**config.mk**
```make
export PLATFORM = ihp-sg13g2
export DESIGN_NAME = letc_core_stage_fifo
export DESIGN_NICKNAME = d
export VERILOG_FILES = /design/src/rtl/letc_core_stage_fifo.sv
export SDC_FILE = /design/constraint.sdc
export NUM_CORES = 1
export LEC_CHECK = 0
export BUFFER_PORTS_ARGS = -buffer_cell sg13g2_buf_4
export CORE_MARGIN = 24
export CORE_UTILIZATION = 51
export CTS_CLUSTER_DIAMETER = 40
export DETAILED_ROUTE_END_ITERATION = 10
export PLACE_DENSITY = 0.87
export SETUP_SLACK_MARGIN = 0.1
export SYNTH_ARGS = -nofsm -noshare
export SYNTH_HDL_FRONTEND = slang
export SYNTH_SLANG_ARGS = --single-unit
```
**constraint.sdc**
```tcl
create_clock -name i_clk -period 1 [get_ports i_clk]
set_clock_uncertainty 0.1 [all_clocks]
set_input_delay 0.05 -clock i_clk [delete_from_list [all_inputs] [get_ports i_clk]]
set_output_delay 0.05 -clock i_clk [all_outputs]
set_load 0.01 [all_outputs]
```
**src/rtl/letc_core_stage_fifo.sv**
```systemverilog
// Elastic stage buffer for the LETC Core pipeline. It is a DEPTH-entry circular FIFO
// with valid/ready on both sides, a synchronous redirect flush and a selectable ready mode.
module letc_core_stage_fifo #(
    parameter int WIDTH      = 64,
    parameter int DEPTH      = 2,
    parameter bit PASS_READY = 1'b1
) (
    input  logic                       i_clk,
    input  logic                       i_rst_n,
    input  logic                       i_flush,
    input  logic                       i_in_valid,
    output logic                       o_in_ready,
    input  logic [WIDTH-1:0]           i_in_data,
    output logic                       o_out_valid,
    input  logic                       i_out_ready,
    output logic [WIDTH-1:0]           o_out_data,
    output logic [$clog2(DEPTH+1)-1:0] o_count,
    output logic                       o_empty,
    output logic                       o_full
);

    localparam int CW = $clog2(DEPTH + 1);
    localparam int PW = (DEPTH > 1) ? $clog2(DEPTH) : 1;

    logic [WIDTH-1:0] entries [DEPTH];
    logic [PW-1:0]    wr_ptr;
    logic [PW-1:0]    rd_ptr;
    logic [CW-1:0]    count;
    logic             full;
    logic             empty;
    logic             push;
    logic             pop;

    // Wrap by explicit compare so non-power-of-two depths work.
    function automatic logic [PW-1:0] next_ptr(input logic [PW-1:0] ptr);
        if (DEPTH == 1) begin
            return '0;
        end
        return (ptr == PW'(DEPTH - 1)) ? '0 : ptr + PW'(1);
    endfunction

    assign full  = (count == CW'(DEPTH));
    assign empty = (count == '0);

    generate
        if (PASS_READY) begin : g_pass_ready
            assign o_in_ready = !full || i_out_ready;
        end else begin : g_registered_ready
            assign o_in_ready = !full;
        end
    endgenerate

    assign push = i_in_valid && o_in_ready && !i_flush;
    assign pop  = o_out_valid && i_out_ready && !i_flush;

    assign o_out_valid = !empty;
    assign o_out_data  = entries[rd_ptr];
    assign o_count     = count;
    assign o_empty     = empty;
    assign o_full      = full;

    always_ff @(posedge i_clk) begin
        if (!i_rst_n) begin
            wr_ptr <= '0;
            rd_ptr <= '0;
            count  <= '0;
        end else if (i_flush) begin
            wr_ptr <= '0;
            rd_ptr <= '0;
            count  <= '0;
        end else begin
            if (push) begin
                wr_ptr <= next_ptr(wr_ptr);
            end
            if (pop) begin
                rd_ptr <= next_ptr(rd_ptr);
            end
            case ({push, pop})
                2'b10:   count <= count + CW'(1);
                2'b01:   count <= count - CW'(1);
                default: count <= count;
            endcase
        end
    end

    // On a full pass-through, wr_ptr equals rd_ptr, so the write lands in the slot being read out.
    always_ff @(posedge i_clk) begin
        if (!i_rst_n) begin
            for (int i = 0; i < DEPTH; i++) begin
                entries[i] <= '0;
            end
        end else if (push) begin
            entries[wr_ptr] <= i_in_data;
        end
    end

    a_count_bound : assert property (
        @(posedge i_clk) disable iff (!i_rst_n) count <= CW'(DEPTH)
    );

    a_no_push_when_not_ready : assert property (
        @(posedge i_clk) disable iff (!i_rst_n)
        (!o_in_ready && !i_flush) |=> (wr_ptr == $past(wr_ptr))
    );

endmodule

```
Word-level counts from Yosys, hierarchy flattened
Memory sizes are Yosys's and may differ from the RTL's. A register that Yosys moved wholly into a read port is not among the register bits.
Index checks and enable logic that the tools add are counted.
{"block": "totals", "out_inout_bits": 70, "ff_bits": 4, "ramBits": 128, "mem_count": 1}
{"memory": "entries", "words": 2, "word_bits": 64, "rd": 1, "rd_clocked_by_memory_dff": 1, "write_ports": 2, "line": "25", "rtl": "logic [WIDTH-1:0] entries [DEPTH];"}
{"block": "classes", "reduce_logical": 12, "add_sub_neg": 4, "eq_ne": 3, "muxes": 12, "bitwise": 1}
{"cell": "2-to-1 mux 64 bit", "n": 1}
{"cell": "OR reduction 64 bit", "n": 1}
{"cell": "2-to-1 mux 1 bit", "n": 10}
{"cell": "equality test 2 bit (second input constant)", "n": 2}
{"cell": "logical AND 1 bit", "n": 4}
{"cell": "case mux 2 bit (2 select lines)", "n": 1}
{"cell": "zero test 1 bit", "n": 3}
{"cell": "adder 1 bit (second input constant)", "n": 2}
{"cell": "adder 2 x 1 -> 2 bit (second input constant)", "n": 1}
{"cell": "equality test 2 x 1 -> 1 bit (second input constant)", "n": 1}
{"cell": "zero test 2 bit", "n": 1}
{"cell": "nonzero test 2 bit", "n": 1}
{"cell": "OR reduction 2 bit", "n": 1}
{"cell": "subtractor 2 x 1 -> 2 bit (second input constant)", "n": 1}
{"cell": "logical OR 1 bit", "n": 1}
{"cell": "NOT 1 bit", "n": 1}

Longest topological paths before layout
Gate-level depths: netlist of run 1.
{"block": "logic_depth", "depth_word": 10, "ltp_mapped": 7, "depth_no_buf": 5}

Least setup slack after synthesis of run 1
No wires, ideal clock.
{"block": "synth_path", "path_kind": "register to register", "start": "register count[1] (netlist: o_count[1])", "end": "memory entries[0][39]", "path_buffers": 3, "arrival_time_ps": 948, "stages_incl_launch_ff": 8, "path_slack_ps": -166, "cell_sequence": "dfrbpq_1 > buf_8 > nor2b_2 > nand2_2 > and2_2 > buf_16 > buf_16 > mux2_1"}
{"element": "start, declared", "line": "28", "rtl": "logic [CW-1:0] count;"}
{"element": "start signal, assigned", "line": "79", "rtl": "2'b10: count <= count + CW'(1);"}
{"element": "start signal, assigned", "line": "80", "rtl": "2'b01: count <= count - CW'(1);"}
{"element": "start signal, assigned", "line": "81", "rtl": "default: count <= count;"}
{"element": "end, declared", "line": "25"}

==> results of run 1 <==
critical path, stage by stage, from the launching register on:
cell	delay [ps]
sg13g2_dfrbpq_2	230
sg13g2_buf_8	130
sg13g2_buf_8	100
sg13g2_mux2_1	180
sg13g2_buf_4	90
repair_timing:
action	in CTS	in global routing
hold endpoints to repair	133	0
setup buffers	28	10
pin swaps	12	11
resized for setup	178	53
endpoints found under the setup margin	200	203
cloned	0	0
hold buffers	74	0
metal layers:
metal   wire (um)  vias up  part of all wire  GRT usage
Metal4       3320        0             0.081    0.00567
Metal1          -     3142                 -          -
Metal3      14600      414              0.35      0.145
Metal2      23200     3462              0.56      0.335
Metal5          0        -                 0          0
kinds of logic after synthesis:
| group | Yosys count | share of synthesized area |
|---|---|---|
| multiplexers | 129 | 0.187 |
| XOR/XNOR | 3 | 0.00347 |
| other | 1 | 0.000578 |
| flip-flops | 133 | 0.519 |
| AND/OR/NAND/NOR | 271 | 0.178 |
| buffers and inverters | 56 | 0.0613 |
| AO/OA/AOI/OAI | 70 | 0.0513 |
power breakdown:
group          total [mW]  switching (mW)  internal [mW]
logic                1.62           0.649          0.971
registers            7.50          0.0747           7.42
clock network        6.94            2.19           4.75
total                16.1            2.91           13.1
final cells by class:
class	instances	area (sq um)	area share
timing repair buffer	350	6660	0.314
sequential	133	6520	0.308
multi-input combinational	473	5500	0.259
clock buffer	49	1500	0.0709
tie	133	965	0.0455
inverter	4	29.0	0.00137
clock inverter	5	27.2	0.00128
stage by stage:
| stage | worst slack [ps] | instance area [sq um] | hold slack [ps] | cells |
|---|---|---|---|---|
| 6_report | -247 | 21200 | 44.0 | 1147 |
| 5_1_grt | -316 | 21200 | 26.1 | 1147 |
| 4_1_cts | -241 | 20700 | 0.835 | 1137 |
| 3_5_place_dp | -83.7 | 16000 | 193 | 981 |
| 3_3_place_gp | -42.1 | 16000 | 186 | 981 |
| 2_1_floorplan | -131 | 14000 | 75.5 | 795 |
synthesized netlist by cell type:
library cell	count
sg13g2_a21o_1	1
sg13g2_a21oi_1	3
sg13g2_a21oi_2	1
sg13g2_and2_1	128
sg13g2_and2_2	1
sg13g2_buf_1	26
sg13g2_buf_16	8
sg13g2_buf_2	14
sg13g2_buf_4	3
sg13g2_buf_8	1
sg13g2_dfrbpq_1	133
sg13g2_inv_1	3
sg13g2_inv_2	1
sg13g2_mux2_1	128
sg13g2_mux2_2	1
sg13g2_nand2_1	129
sg13g2_nand2_2	1
sg13g2_nand2b_1	1
sg13g2_nand3_1	1
sg13g2_nand3b_1	1
sg13g2_nor2_1	4
sg13g2_nor2b_1	1
sg13g2_nor2b_2	1
sg13g2_nor3_1	2
sg13g2_o21ai_1	65
sg13g2_or2_2	1
sg13g2_tiehi	1
sg13g2_xnor2_1	2
sg13g2_xor2_1	1
path summary, 6_finish.rpt:
kind                           startpoint  cells past startpoint                           end  slack, ps
min                               i_rst_n                      5  entries[1][38]$_SDFFCE_PN0P_         40
max                              register                      4                o_out_data[27]       -250
max reg2reg       o_count[1]$_SDFFE_PP0P_                      6  entries[1][12]$_SDFFCE_PN0P_       -200
min reg2reg  entries[1][58]$_SDFFCE_PN0P_                      2  entries[1][58]$_SDFFCE_PN0P_        210
flip-flops by register name, indices dropped and copies added, names as in the netlist, named ones only:
| name | cells |
|---|---|
| entries | 128 |
| o_count | 2 |
| rd_ptr | 1 |
| wr_ptr | 1 |
==> reports/summary.md, run 1 <==
The logs give 40 for the number of rows created at floorplan and 133 for the CTS sink count. Based on the critical path, the design can be clocked at up to 802 MHz. At the pin with the least slew margin, the transition time is 191 ps.

The number of buffer cells added on primary ports came out at 138. In this run the worst path has a maximum fanout of 8. The relative slew slack is 0.924.

For the detailed-router iteration count before antenna repair, the log shows 7. Entering global routing, the biggest net connects 17 pins. The sequential area share after synthesis is 0.519, and the aggregate negative setup slack is -33,660 ps. Number of design rule violations left after detail routing: 0. The run gives -247 ps as the final worst slack. The number of distinct library cells after synthesis was 29; the tapcell count was 0. The library cells used most frequently in the layout, excluding fill and tap cells, are sg13g2_tiehi, sg13g2_buf_4, sg13g2_dfrbpq_1. The y dimension of the die is 205 um, and the summed instance area of the synthesized netlist is 12,600 sq um. In this run the mean area of a mapped cell was 18.9 sq um.

Routability-driven placement finished with a final weighted congestion of 0.529. The run gives 139 as the number of top-level design ports. Number of DRC markers in iteration 0: 680. The utilization after layout is 0.896.

The initial antenna violation count came out at 0. The tools report the element type at the critical path end as an output port. The run gives 23,700 sq um as the area of the core.

Summed over all cells, the static leakage comes to 463 nW. The final reports fail on fanout limit, setup timing. Yosys attributes the largest share of cell area to sg13g2_dfrbpq_1, sg13g2_mux2_1, sg13g2_and2_1.

Dividing total power by cell area gives a power density of 757 nW/um^2. The clock period minus worst slack was 1250 ps; the data arrival time of the critical path was 1100 ps. Detail-routed net length per standard cell: 35.8 um. The total detailed-routing wirelength is 41.1 mm, and the setup violation total in the final timing report is 200. The worst setup path is launched from a register. The number of failing hold endpoints at the final stage is 0, and the number of flip-flops and latches in the synthesized netlist is 133. The total overflow left after global routing is 0. STA puts the critical path data required time at 850 ps. Of all cell types, the one taking the most synthesized area is sg13g2_dfrbpq_1. The flow ran to the end, but the final reports show violations. The max-fanout violation count is 1, and the post-route fraction of the period consumed by the critical path is 1.25.

The CTS H-tree depth was 5. The run gives 1 as the warning count from the yosys run. Overall power: 16.1 mW.

The logs give 1,213 for the net total in the final layout and 19.7 mm for the detailed-placement wirelength estimate. The proportion of layout cells with a drive suffix above 1 was 0.319; the maximum buffer depth of the clock tree was 3. The tool flagged a number of max-cap violations equal to 0. The number of antenna diodes in the final layout is 0. Commonest non-fill, non-tap cell in the layout: sg13g2_tiehi. The buffer type at the clock tree root is sg13g2_buf_8. The clock network latency to the later pin of the worst-skew pair came out at 370 ps. The total routing resource utilization after global routing was 0.116; the TritonCTS buffer count was 49.

Via density per instance: 6.12. The path class of the tightest hold or removal check is in -> reg. The run gives 7,018 as the number of vias in the routed layout. The clock transition at the registers of the reported paths was 30 ps; the first-pass GRT wire length was 54.1 mm. Starting density of the core: 0.531.

Measured along the x axis, the die boundary spans 205 um. Once detail routing completed, the nets flagged for antenna violations numbered 0. The filler cells instantiated in the layout total 508.

TritonCTS built the clock tree. The growth of design area from synthesis to finish works out to 68.9%. Setup repair after global routing could not meet its margin everywhere. The share of Yosys cell area claimed by the top area cell type was 0.519; the synthesized instance count was 663. The floorplan step defined a die boundary enclosing 42,000 sq um. The max-slew violation total from the final report was 0; the largest voltage drop on the vdd net was 0.0202 V. For the via count of the first global-routing pass, the log shows 6,727.

By startpoint and endpoint, the worst setup path is classified as reg -> out.
Note: power is estimated with default switching activity, not from simulation.
==> run 2: changes to the inputs <==
--- a/config.mk
+++ b/config.mk
@@ -7,10 +7,10 @@
 export LEC_CHECK = 0
 export BUFFER_PORTS_ARGS = -buffer_cell sg13g2_buf_4
 export CORE_MARGIN = 24
-export CORE_UTILIZATION = 51
+export CORE_UTILIZATION = 30
 export CTS_CLUSTER_DIAMETER = 40
 export DETAILED_ROUTE_END_ITERATION = 10
-export PLACE_DENSITY = 0.87
+export PLACE_DENSITY = 0.59
 export SETUP_SLACK_MARGIN = 0.1
 export SYNTH_ARGS = -nofsm -noshare
 export SYNTH_HDL_FRONTEND = slang
==> reports/summary.md, run 2 (synthesis gave the netlist of run 1 again) <==
The run finished, with violations left. The final reports fail on fanout limit, setup timing. The logs give 6,184 (-8.1%) for the via count of the first global-routing pass and 0 (unchanged) for the number of diodes added for antenna fixing. The growth of design area from synthesis to finish is 65.2%.

The buffer type at the clock tree root was sg13g2_buf_8. The data arrival time of the critical path was 1060 ps (-40 ps). Cell seen most often among critical-path stages: sg13g2_buf_4. The tools report the setup violation total in the final timing report as 193 (-3.5%). The run gives 0.00713 V (-65%) as the largest voltage drop on the vdd net.

The max-slew violation total from the final report is 0 (unchanged). The y dimension of the die was 253 um (+23%); the non-filler instance count after layout was 1,126 (-1.8%). The final global-route overflow total came out at 0 (unchanged). Commonest non-fill, non-tap cell in the layout: sg13g2_buf_4. The top fanout value on the critical path is 8 (unchanged), and the CTS sink count is 133 (unchanged). Among cell families on the critical path, the largest total delay comes from buffers and inverters.

The tools report the aggregate negative setup slack as -19,270 ps (+14,390 ps). The detailed-placement wirelength estimate was 19.5 mm (-0.90%). Counting flops per register, the top entry is entries.

Ratio of total power to cell area: 759 nW/um^2 (+0.17%). The critical path goes through buf_8, buf_4, mux2_1, buf_4. The number of max-cap violations was 0 (unchanged). The worst setup path is launched from a register. The relative slew slack was 0.931 (+0.00697). The placer's final routability congestion estimate came out at 0.532 (+0.64%). The worst setup path is captured at an output port.

The tools report the maximum buffer depth of the clock tree as 3 (unchanged). The run gives 0.0561 (-0.0598) as the total routing resource utilization after global routing. The number of design rule violations left after detail routing is 0 (unchanged), and the net total in the final layout is 1,192 (-1.7%).

For the maximum achievable frequency, the log shows 830 MHz (+3.5%). The number of flip-flops under the largest register name works out to 128 (unchanged). The clock network latency to the later pin of the worst-skew pair is 360 ps (about the same). The length of routed Metal3 wiring was 12.0 mm (-18%). The number of buffer cells added on primary ports was 138 (unchanged); the CTS H-tree depth was 5 (unchanged). For the post-detailed-route count of antenna-violating nets, the log shows 0 (unchanged). The detail-routed net length per standard cell was 23.8 um (-34%). The sum of buffers and inverters on the critical path was 3 (unchanged). The kind of path behind the tightest hold check was in -> reg. The slew at the pin closest to its max-slew limit was 173 ps (-17.5 ps); the tapcell count was 0 (unchanged).

The logs give 41.5 mm (-23%) for the first-pass GRT wire length and 986 (+0.51%) for the number of placed instances, taps included. The maximum single-stage delay on the critical path was 200 ps (-30 ps). Metal4 wire length: 42 um (-99%).

The number of rows created at floorplan was 53 (+33%); the final worst slack was -205 ps (+41.8 ps). The run gives 26.8 mm (-35%) as the total detailed-routing wirelength. Setup repair after global routing could not meet its margin everywhere. The required arrival time at the worst endpoint is 850 ps (about the same), and the number of DRC markers in iteration 0 is 147 (-78%). The clock transition at the registers of the reported paths works out to 30 ps (about the same). Leakage power of the design: 1480 nW (+220%). The worst setup path is of the reg -> out kind.

The number of vias in the routed layout was 5,449 (-22%); the starting density of the core was 0.306 (-0.224). The initial antenna violation count is 0 (unchanged). The post-route fraction of the period consumed by the critical path is 1.21 (-0.0418).

The area of the core was 41,000 sq um (+73%); the proportion of layout cells with a drive suffix above 1 was 0.312 (-0.00737). TritonCTS buffer count: 49 (unchanged). The area of the die is 63,800 sq um (+52%). The library cells used most frequently in the layout, excluding fill and tap cells, are sg13g2_buf_4, sg13g2_tiehi, sg13g2_dfrbpq_1. Clock period minus worst slack: 1210 ps (-41.8 ps).

On the critical path, the stage with the largest delay is an instance of sg13g2_dfrbpq_2. The tools report the number of top-level design ports as 139 (unchanged). TritonCTS built the clock tree. The max-fanout violation count is 1 (unchanged). The via density per instance was 4.84 (-21%). The Metal2 routed wirelength after detailed routing came out at 14.8 mm (-36%). The pin count of the biggest net entering global routing came out at 17 (unchanged).

The number of failing hold endpoints at the final stage was 0 (unchanged). For the utilization after layout, the log shows 0.506 (-0.390). The die width works out to 253 um (+23%). The tools report the detailed-router iteration count before antenna repair as 4 (-3).
## run 2: changes by cell type in the layout (fill, tap and decap cells not counted), sizes merged
cell / previous run / this run
buf: 325 / 310
dlygate4sd2: 1 / 0
dlygate4sd3: 73 / 68
## run 2: where the power goes
part	switching (mW)	internal, mW
Combinational	0.523	0.968
Sequential	0.0522	7.43
Clock	2.01	4.75
## run 2: timing repair
action / 4_1_cts / 5_1_grt
hold buffers: 68 / 0
gates resized for setup: 146 / 22
endpoints found under the hold margin: 133 / 0
pin swaps: 7 / 6
setup endpoints to repair: 200 / 201
setup buffers: 13 / 5
## run 2: metal layers
metal / track usage / part of all wire / up-vias
Metal1: - / - / 3106
Metal3: 0.0940 / 0.45 / 15
Metal4: 0 / 0.0016 / 2
Metal5: 0 / 0.00015 / -
Metal2: 0.135 / 0.55 / 2326
## run 2: worst paths after layout
path,startpoint,slack [ps],cells past startpoint,to
setup / recovery,register,-210,4,o_out_data[2]
hold reg to reg,entries[1][26]$_SDFFCE_PN0P_,200,2,entries[1][26]$_SDFFCE_PN0P_
hold / removal,i_flush,10,6,entries[1][5]$_SDFFCE_PN0P_
setup reg to reg,o_count[1]$_SDFFE_PP0P_,-120,6,entries[0][41]$_SDFFCE_PN0P_
## run 2: worst register-to-register path: cells and delay by family, from the launching register on
family                 cells  stage delay (ps)
AND/OR/NAND/NOR            3              380
buffers and inverters      2              210
flip-flops                 1              190
multiplexers               1              130
## run 2: final cells by class
cell class,count,area (sq um)
clock buffer,49,1500
clock inverter,5,27.2
fill,2270,20200
inverter,4,29.0
multi-input combinational,473,5470
sequential,133,6520
tie,133,965
timing repair buffer,329,6210
## run 2: stage by stage
stage	setup WS (ps)	hold slack [ps]	area (sq um)	total power [mW]
after global placement	-94.1	188	16300	8.65
after floorplan	-131	75.5	14000	8.16
final	-205	14.3	20700	15.7
after global routing	-286	26.9	20700	16.2
after CTS	-255	-2.17	20500	15.8
after detailed placement	-79.7	192	16300	8.65
==> run 3: changes to the inputs <==
--- a/config.mk
+++ b/config.mk
@@ -5,8 +5,8 @@
 export SDC_FILE = /design/constraint.sdc
 export NUM_CORES = 1
 export LEC_CHECK = 0
+export ABC_CLOCK_PERIOD_IN_PS = 1000
 export BUFFER_PORTS_ARGS = -buffer_cell sg13g2_buf_4
-export CORE_MARGIN = 24
 export CORE_UTILIZATION = 30
 export CTS_CLUSTER_DIAMETER = 40
 export DETAILED_ROUTE_END_ITERATION = 10
==> reports/summary.md, run 3 (synthesis gave the netlist of run 1 again) <==
The startpoint identified for the worst register-to-register timing path is o_count[1]$_SDFFE_PP0P_. The element type at the critical path start is a register. The number of failing hold endpoints at the final stage was 0 (unchanged).

The flow ran to the end, but the final reports show violations. For the via count of the first global-routing pass, the log shows 6,192 (+0.13%). The tree is rooted in a sg13g2_buf_8. The cell depth of the worst hold path is 6 (unchanged). The utilization after layout is 0.512 (+0.00576), and the area of the die is 57,400 sq um (-10%). The number of top-level design ports is 139 (unchanged), and the net total in the final layout is 1,205 (+1.1%). The tapcell count is 0 (unchanged). The run gives 850 ps (about the same) as the required arrival time at the worst endpoint. The run gives 175 (+19%) as the number of DRC markers in iteration 0. The end of the worst register-to-register path is entries[0][3]$_SDFFCE_PN0P_.

The tools report the pre-CTS setup slack as -48.5 ps (+31.2 ps). For the detailed-placement wirelength estimate, the log shows 18.7 mm (-4.4%). The number of max-cap violations is 0 (unchanged), and the first-pass GRT wire length is 40.7 mm (-1.8%). The number of rows created at floorplan is 53 (unchanged). Setup repair after global routing could not meet its margin everywhere.

The CTS sink count is 133 (unchanged), and the setup violation total in the final timing report is 189 (-2.1%). The library cell used most frequently in the layout, excluding fill and tap cells, is sg13g2_buf_4. The slew at the pin closest to its max-slew limit works out to 178 ps (+5.14 ps). Relative to the synthesized area, the layout overhead comes to 66.7%. The checks that failed: fanout limit, setup timing. entries holds more flip-flops than any other register. The number of flip-flops under the largest register name is 128 (unchanged), and the final design instance area without fill is 20,900 sq um (+0.90%). The proportion of layout cells with a drive suffix above 1 works out to 0.285 (-0.0264). Worst setup path category: reg -> out. Top fanout value on the critical path: 8 (unchanged).

The logs give 15.7 mW (about the same) for the overall power and 1040 ps (-20 ps) for the data arrival time of the critical path. The post-detailed-route count of antenna-violating nets came out at 0 (unchanged). The detail-routed net length per standard cell was 22.7 um (-4.8%); the ratio of total power to cell area was 752 nW/um^2 (-0.90%).

The run gives 25.8 mm (-3.7%) as the total detailed-routing wirelength. The number of buffer cells added on primary ports was 138 (unchanged). Depth of the most critical reg-to-reg path: 6 (unchanged). Detailed-router iteration count before antenna repair: 4 (unchanged). The clock period minus worst slack works out to 1190 ps (-15.4 ps). The maximum achievable frequency was 841 MHz (+1.3%); the final global-route overflow total was 0 (unchanged). The flop-to-flop setup slack is -80 ps (+40 ps).

In this run the most critical hold path is launched from i_rst_n. For hold timing, the worst endpoint is entries[1][32]$_SDFFCE_PN0P_. For the starting density of the core, the log shows 0.307 (+0.000721). The number of diodes added for antenna fixing was 0 (unchanged). STA classifies the critical path endpoint as an output port. The total routing resource utilization after global routing is 0.0610 (+0.00486). The placer's final routability congestion estimate is 0.504 (-5.3%). Max-fanout violation count: 1 (unchanged).

The clock transition at the registers of the reported paths works out to 30 ps (about the same). The top cell types in the final layout, fill and taps aside, are sg13g2_buf_4, sg13g2_tiehi, sg13g2_dfrbpq_1. The aggregate negative setup slack is -15,470 ps (+3800 ps), and the post-route fraction of the period consumed by the critical path is 1.19 (-0.0154).

For the worst hold-check slack, the log shows 28.3 ps (+14.0 ps). The run gives 984 (-0.20%) as the number of placed instances, taps included. The y dimension of the die was 240 um (-5.1%).

The number of vias in the routed layout was 5,505 (+1.0%); the number of design rule violations left after detail routing was 0 (unchanged). The kind of path behind the tightest hold check was in -> reg. The pin count of the biggest net entering global routing was 17 (unchanged); the area of the core was 40,900 sq um (-0.23%). The CTS H-tree depth is 5 (unchanged), and the leakage power of the design is 1480 nW (-0.55%). The run gives -190 ps (+15.4 ps) as the final worst slack. Die width: 240 um (-5.1%).

The via density per instance was 4.83 (-0.13%); the TritonCTS buffer count was 49 (unchanged). The largest voltage drop on the vdd net came out at 0.0173 V (+140%). TritonCTS built the clock tree. The run gives 0 (unchanged) as the initial antenna violation count. The logs give 3 (unchanged) for the maximum buffer depth of the clock tree and 0 (unchanged) for the max-slew violation total from the final report. The run gives 1,139 (+1.2%) as the non-filler instance count after layout. The placed instance area was 16,400 sq um (+0.63%); the relative slew slack was 0.929 (-0.00205).

Clock network latency to the later pin of the worst-skew pair: 360 ps (about the same).
==> run 3: layer usage <==
layer   global-route usage  vias up  routed length [um]
Metal1                   -     3116                   -
Metal2               0.147     2373               14200
Metal3               0.102       16               11600
Metal4                   0        0                  34
Metal5                   0        -                   0
==> run 3: worst max path at each step <==
stage / from / endpoint / slack (ps) / cells after the start
floorplan: o_count[1]$_SDFFE_PP0P_ / entries[0][39]$_SDFFCE_PN0P_ / -130 / 7
CTS: register / o_out_data[10] / -230 / 4
global route: register / o_out_data[34] / -270 / 4
detailed placement: o_count[1]$_SDFFE_PP0P_ / entries[0][33]$_SDFFCE_PN0P_ / -50 / 6
global placement: wr_ptr$_SDFFE_PP0P_ / entries[0][0]$_SDFFCE_PN0P_ / -40 / 4
finish: register / o_out_data[47] / -190 / 4
==> run 3: area by class of cell <==
| type | instances | area (sq um) |
|---|---|---|
| fill | 2230 | 20000 |
| sequential | 133 | 6520 |
| timing repair buffer | 342 | 6500 |
| multi-input combinational | 473 | 5370 |
| clock buffer | 49 | 1500 |
| tie | 133 | 965 |
| inverter | 4 | 29.0 |
| clock inverter | 5 | 27.2 |
==> run 3: critical path: stages, from the launching register on <==
cell and delay [ps]:
sg13g2_dfrbpq_2 200, sg13g2_buf_8 110, sg13g2_buf_16 90, sg13g2_mux2_1 180
sg13g2_buf_4 90
==> run 3: timing repair <==
action                     CTS  global route
pin swaps                   10            11
setup buffers               15             5
hold buffers                79             2
hold endpoints to repair   133             4
setup endpoints to repair  200           203
gates resized for setup    106            46
==> run 3: where the power goes <==
part | internal, mW | switching (mW) | total, mW
registers | 7.43 | 0.0517 | 7.48
logic | 0.993 | 0.510 | 1.50
clock network | 4.75 | 1.99 | 6.74
total | 13.2 | 2.55 | 15.7
